**config.mk**
```make
export PLATFORM = asap7
export DESIGN_NAME = uart_rx_frontend_flat
export DESIGN_NICKNAME = d
export VERILOG_FILES = /design/src/rtl/uart_rx_frontend_if.sv /design/src/rtl/uart_rx_frontend.sv /design/src/flat_wrapper.sv
export SDC_FILE = /design/constraint.sdc
export NUM_CORES = 1
export LEC_CHECK = 0
export ABC_CLOCK_PERIOD_IN_PS = 208
export BUFFER_PORTS_ARGS = -buffer_cell BUFx2_ASAP7_75t_R
export CORE_AREA = 1 1 8.8 9
export CORNER = BC
export CTS_BUF_LIST = BUFx2_ASAP7_75t_R BUFx4_ASAP7_75t_R BUFx8_ASAP7_75t_R
export CTS_CLUSTER_DIAMETER = 20
export CTS_CLUSTER_SIZE = 14
export DETAILED_ROUTE_END_ITERATION = 8
export DIE_AREA = 0 0 9.8 10
export RECOVER_POWER = 50
export SLEW_MARGIN = 20
export SYNTH_ARGS = -nofsm -noshare
export SYNTH_HDL_FRONTEND = slang
export SYNTH_SLANG_ARGS = --single-unit
```
**constraint.sdc**
```tcl
# times in ps, capacitances in fF
create_clock -name clk -period 208 [get_ports clk]
set_input_delay 10.4 -clock clk [delete_from_list [all_inputs] [get_ports clk]]
set_output_delay 10.4 -clock clk [all_outputs]
set_load 0.5 [all_outputs]
```
**src/rtl/uart_rx_frontend_if.sv**
```systemverilog
// Bundle of the serial input and the byte-level outputs of the UART receive
// front end. The receiver is the slave (it consumes rx and produces data);
// whoever drives the line and watches the outputs is the master.
interface uart_rx_frontend_if;
  logic       rx;
  logic [7:0] rx_data;
  logic       rx_data_ready;
  logic       frame_error;
  logic       busy;

  modport slave (
    input  rx,
    output rx_data,
    output rx_data_ready,
    output frame_error,
    output busy
  );

  modport master (
    output rx,
    input  rx_data,
    input  rx_data_ready,
    input  frame_error,
    input  busy
  );
endinterface

```
**src/rtl/uart_rx_frontend.sv**
```systemverilog
// UART 8N1 receiver front end. Synchronises the asynchronous rx line, finds the
// start bit, samples each bit in its middle, and delivers the byte with a
// one-cycle ready pulse. A low stop bit produces a single frame_error pulse and
// the receiver then waits for the line to return high before re-arming.
module uart_rx_frontend #(
  parameter int CLKS_PER_BIT = 434,
  parameter int DATA_BITS    = 8
) (
  input  logic                clk,
  input  logic                reset,
  uart_rx_frontend_if.slave   bus
);

  localparam int CNT_W = $clog2(CLKS_PER_BIT);
  localparam logic [CNT_W-1:0] HALF_M1  = CNT_W'(CLKS_PER_BIT / 2 - 1);
  localparam logic [CNT_W-1:0] FULL_M1  = CNT_W'(CLKS_PER_BIT - 1);
  localparam logic [2:0]       LAST_BIT = 3'(DATA_BITS - 1);

  typedef enum logic [2:0] {
    IDLE       = 3'd0,
    START      = 3'd1,
    DATA       = 3'd2,
    STOP       = 3'd3,
    BREAK_WAIT = 3'd4
  } state_t;

  state_t           state_r, state_s;
  logic             sync1_r, sync2_r;
  logic             rx_s;
  logic [CNT_W-1:0] cnt_r, cnt_s;
  logic [2:0]       bit_r, bit_s;
  logic [7:0]       shift_r, shift_s;
  logic [7:0]       rx_data_r, rx_data_s;
  logic             ready_r, ready_s;
  logic             ferr_r, ferr_s;
  logic             busy_r;

  assign rx_s = sync2_r;

  // Two-flop synchroniser; resets to the idle (high) line level.
  always_ff @(posedge clk or posedge reset) begin
    if (reset) begin
      sync1_r <= 1'b1;
      sync2_r <= 1'b1;
    end else begin
      sync1_r <= bus.rx;
      sync2_r <= sync1_r;
    end
  end

  // State, counters, shift register and registered outputs.
  always_ff @(posedge clk or posedge reset) begin
    if (reset) begin
      state_r   <= IDLE;
      cnt_r     <= '0;
      bit_r     <= 3'd0;
      shift_r   <= 8'h00;
      rx_data_r <= 8'h00;
      ready_r   <= 1'b0;
      ferr_r    <= 1'b0;
      busy_r    <= 1'b0;
    end else begin
      state_r   <= state_s;
      cnt_r     <= cnt_s;
      bit_r     <= bit_s;
      shift_r   <= shift_s;
      rx_data_r <= rx_data_s;
      ready_r   <= ready_s;
      ferr_r    <= ferr_s;
      busy_r    <= (state_s != IDLE);
    end
  end

  // Next-state logic: mid-bit sampling driven by the baud counter, which is
  // cleared at every sample point so it never wraps on its own.
  always_comb begin
    state_s   = state_r;
    cnt_s     = cnt_r;
    bit_s     = bit_r;
    shift_s   = shift_r;
    rx_data_s = rx_data_r;
    ready_s   = 1'b0;
    ferr_s    = 1'b0;
    case (state_r)
      IDLE: begin
        if (!rx_s) begin
          state_s = START;
          cnt_s   = '0;
        end else begin
          cnt_s   = '0;
        end
      end
      START: begin
        if (cnt_r == HALF_M1) begin
          cnt_s = '0;
          bit_s = 3'd0;
          if (!rx_s) begin
            state_s = DATA;
          end else begin
            // Start bit gone by mid-bit: treat as a glitch.
            state_s = IDLE;
          end
        end else begin
          cnt_s = cnt_r + CNT_W'(1);
        end
      end
      DATA: begin
        if (cnt_r == FULL_M1) begin
          cnt_s          = '0;
          shift_s[bit_r] = rx_s;
          if (bit_r == LAST_BIT) begin
            state_s = STOP;
          end else begin
            bit_s = bit_r + 3'd1;
          end
        end else begin
          cnt_s = cnt_r + CNT_W'(1);
        end
      end
      STOP: begin
        if (cnt_r == FULL_M1) begin
          cnt_s = '0;
          if (rx_s) begin
            // Return to IDLE at once so a back-to-back start bit is caught.
            state_s   = IDLE;
            rx_data_s = shift_r;
            ready_s   = 1'b1;
          end else begin
            state_s = BREAK_WAIT;
            ferr_s  = 1'b1;
          end
        end else begin
          cnt_s = cnt_r + CNT_W'(1);
        end
      end
      BREAK_WAIT: begin
        // A held-low line yields one error only; re-arm once it goes high.
        if (rx_s) begin
          state_s = IDLE;
        end else begin
          state_s = BREAK_WAIT;
        end
      end
      default: begin
        state_s = IDLE;
        cnt_s   = '0;
        bit_s   = 3'd0;
      end
    endcase
  end

  assign bus.rx_data       = rx_data_r;
  assign bus.rx_data_ready = ready_r;
  assign bus.frame_error   = ferr_r;
  assign bus.busy          = busy_r;

endmodule

```
**src/flat_wrapper.sv**
```systemverilog
// flat-port wrapper written by rule: the top's interface ports become plain ports
module uart_rx_frontend_flat 
#(
  parameter int CLKS_PER_BIT = 434,
  parameter int DATA_BITS    = 8
)
  (clk, reset, bus_rx, bus_rx_data, bus_rx_data_ready, bus_frame_error, bus_busy);
  uart_rx_frontend_if bus_i ();
  input  logic clk;
  input  logic reset;
  input wire logic [$bits(bus_i.rx)-1:0] bus_rx;
  output wire logic [$bits(bus_i.rx_data)-1:0] bus_rx_data;
  output wire logic [$bits(bus_i.rx_data_ready)-1:0] bus_rx_data_ready;
  output wire logic [$bits(bus_i.frame_error)-1:0] bus_frame_error;
  output wire logic [$bits(bus_i.busy)-1:0] bus_busy;
  assign bus_i.rx = bus_rx;
  assign bus_rx_data = bus_i.rx_data;
  assign bus_rx_data_ready = bus_i.rx_data_ready;
  assign bus_frame_error = bus_i.frame_error;
  assign bus_busy = bus_i.busy;
  uart_rx_frontend #(.CLKS_PER_BIT(CLKS_PER_BIT), .DATA_BITS(DATA_BITS)) u_core (.clk(clk), .reset(reset), .bus(bus_i));
endmodule
```
==> results.txt <==
----------------------------------------------------
[Run status]
  Status ... complete, no violations

[Floorplanning]
  Height of the die ... 10 um
  Ports placed on the boundary ... 14
  Area inside the core boundary ... 60.5 um2
  Number of rows created at floorplan ... 29
  Die extent in x ... 9.80 um
  Die ar. ... 98.0 um2
  Initial core utilization ... 45.3%

[STA]
  Final Max Slew Viols ... 0
  Clock Skew ... 3.13 ps
  RSZ-0062 raised after global routing ... no
  Number of hold-slack violations in the final timing report ... 0
  Final period util ... 97.5%
  Setup violation total in the final timing report ... 0
  Time the final worst path needs with I/O delays and setup ... 203 ps
  Fmax achieved ... 4.93 GHz
  Worst-case headroom to the max-slew limit ... 70.7%
  Post-layout worst setup margin ... 5.27 ps
  Final sum of negative setup slack ... 0 ps
  Slew of the pin with the lowest slew margin ... 93.9 ps

[Clocking]
  Master cell of the clock root buffer ... BUFx2
  Worst-skew pair later-pin latency ... 38 ps
  Clock buffer count from CTS ... 5
  Maximum buffer depth of the clock tree ... 2
  Clock-pin slew on the worst setup and hold paths ... 22 ps
  H-tree level count ... 2
  Number of sinks driven by the clock tree ... 36
  CTS tree ... built

[Synth]
  Mean instance size in the synthesized netlist ... 0.148 um2
  Primary flip-flop cell chosen by synthesis mapping ... DFFASRHQNx1
  Synth warn ... 1
  Share of the synthesized area in the top cell type ... 49.8%
  Fraction of synthesis flops using an asynchronous set or reset pin ... 100%
  Largest area contributor in the synthesized netlist ... DFFASRHQNx1
  Cell Area, Synth ... 27.4 um2
  Count of cell types in the netlist ... 30
  Portion of the post-synthesis area used by sequential elements ... 49.8%
  FF+latch count, synth ... 36
  Cells after Synth ... 185
  Dominant cells by area after synthesis ... DFFASRHQNx1 (50%), AND2x2 (7.0%), AOI21x1 (6.4%)

[Power and ir drop]
  Overall power consumption ... 292 uW
  Leakage dissipation ... 0.0168 uW
  Power Dens Cells ... 8800 mW/mm2
  Maximum ir drop on the vdd rail ... 2470 uV

[Routing]
  Number of vias per cell after detailed routing ... 6.01
  DRC errors left ... 0
  Routed Antenna Nets ... 0
  Final Routed Wirelength ... 461 um
  Number of design-rule violations left by the first detailed-router iteration ... 42
  Vias ... 1874
  M2 wire length ... 166 um
  Routed length on M3 ... 263 um
  Router iterations before antenna repair ... 3
  M4 wire length ... 22 um
  Routed length per instance ... 1.48 um

[Placement]
  Final GP Congestion ... 0.528
  Post-DP HPWL ... 352 um
  Pre-CTS setup slack ... 7.59 ps
  Port Buf Inserts ... 13

[Finish]
  Post-layout nets ... 257
  Layout cell share with drive strength beyond 1 ... 33.5%
  Fillcell total ... 366
  P&R area growth vs syn ... 21.2%
  Number of antenna repair diodes ... 0
  Commonest cells after routing, fill and taps aside ... DFFASRHQNx1 (36), TIEHIx1 (36), BUFx2 (27), INVx1 (23), AND2x2 (22)

[Worst setup path]
  Startpoint-to-endpoint class of the critical path ... register to register
  Worst setup SP type ... register
  WP data required ... 233 ps
  Cell type group with the largest total delay on the critical path ... simple AND/OR/NAND/NOR gates
  Data arrival, critical path ... 228 ps
  Worst path buffer plus inverter count ... 0
  Slowest cell delay on critical path ... 56 ps
  CP Capture Type ... register
  Critical path's slowest cell ... DFFASRHQNx1
  Crit-path cells ... NAND2x1 -> OR5x2 -> OR4x1 -> OR3x1 -> AOI21x1
  CP Max Fanout ... 7

[Global route]
  Via count of the first global-routing pass ... 1748
  Global-route wire length before repair ... 798 um
  Global router's overall resource usage ... 6.32%
  Leftover overflow at the end of global routing ... 0
  Pin count of the biggest net entering global routing ... 15

[Flow run]
  Max-capacitance violation count ... 0

[Worst hold path]
  Hold/Removal Path Class ... input pin to async pin

----------------------------------------------------
==> cell type report <==
class                      instances  area [um2]  area share, %
clock inverter                     1      0.0583          0.176
inverter                          24        1.06           3.20
multi-input combinational        117        12.1           36.4
timing repair buffer              34        2.67           8.03
tap                               58        1.69           5.09
tie                               36        1.57           4.74
clock buffer                       6       0.437           1.32
sequential                        36        13.6           41.1
==> layer usage <==
layer / track usage, % / vias up / share of wire [%]
M2: 12.6 / 1057 / 36
M7: 0 / - / 0
M1: - / 737 / -
M4: 1.93 / 16 / 4.8
M6: 0 / 0 / 0
M5: 1.66 / 0 / 2.0
M3: 14.2 / 64 / 57
==> cells in the mapped netlist, drive strengths merged (4+ instances only) <==
master / number
DFFASRHQN: 36
INV: 24
AND2: 22
OR3: 17
AOI21: 15
AND3: 9
AND5: 7
BUF: 7
OR4: 6
AND4: 5
NAND2: 5
OA21: 5
AO21: 4
NOR2: 4
OAI21: 4
XOR2: 4
==> worst register-to-register path, delay by kind of cell (launching register included) <==
family	cells	stage delay, ps
and+or+nand+nor	4	125
AOI/OAI and AO/OA	1	9
DFF	1	56
==> report_power, final <==
| group | switching [uW] | internal, uW | leakage (uW) | total [uW] |
|---|---|---|---|---|
| clock network | 81.6 | 40.2 | 0.000294 | 122 |
| logic | 12.7 | 3.40 | 0.0128 | 16.1 |
| registers | 1.51 | 153 | 0.00374 | 154 |
==> what timing repair did <==
| item | CTS | global route |
|---|---|---|
| setup endpoints to repair | 0 | 2 |
| endpoints found under the hold margin | 9 | 0 |
| setup buffers | 0 | 0 |
| hold buffers | 4 | 0 |
| resized for setup | 0 | 1 |
==> cell families after synthesis <==
kind of cell / Yosys count / synth area share (%)
DFF: 36 / 49.8
buffers and inverters: 31 / 6.01
AOI/OAI and AO/OA: 31 / 12.8
xor gates and xnor gates: 6 / 3.51
and+or+nand+nor: 80 / 27.8
other: 1 / 0.160
==> registers in the layout, indices dropped and copies added (netlist names) <==
signal / count
u_core.bus.frame_error: 1
u_core.cnt_r: 9
u_core.bus.rx_data_ready: 1
u_core.state_r: 3
u_core.rx_s: 1
u_core.bus.busy: 1
u_core.shift_r: 8
u_core.sync1_r: 1
u_core.bus.rx_data: 8
u_core.bit_r: 3
==> final timing paths <==
check                                startpoint                    end  slack (ps)  depth (start not counted)
worst min register to register   u_core.sync1_r            u_core.rx_s          33                          1
worst max register to register  u_core.cnt_r[2]      u_core.shift_r[4]           5                          5
min in group clk                         bus_rx         u_core.sync1_r           5                          4
worst max-delay path            u_core.cnt_r[2]      u_core.shift_r[4]           5                          5
max in group asynchronous                 reset        u_core.bus.busy         150                          4
worst min-delay path                      reset  u_core.bus.rx_data[5]         0.3                          3
==> metrics by stage <==
stage	cell area, um2	cells	utilization, %	hold slack (ps)
3_5_place_dp	32.5	301	53.7	11.5
4_1_cts	33.3	312	55.0	1.52
2_1_floorplan	28.9	220	-	0.428
5_1_grt	33.2	312	55.0	1.57
3_3_place_gp	32.5	301	53.7	11.5
6_report	33.2	312	55.0	0.349
(Power assumes the default switching activity.)
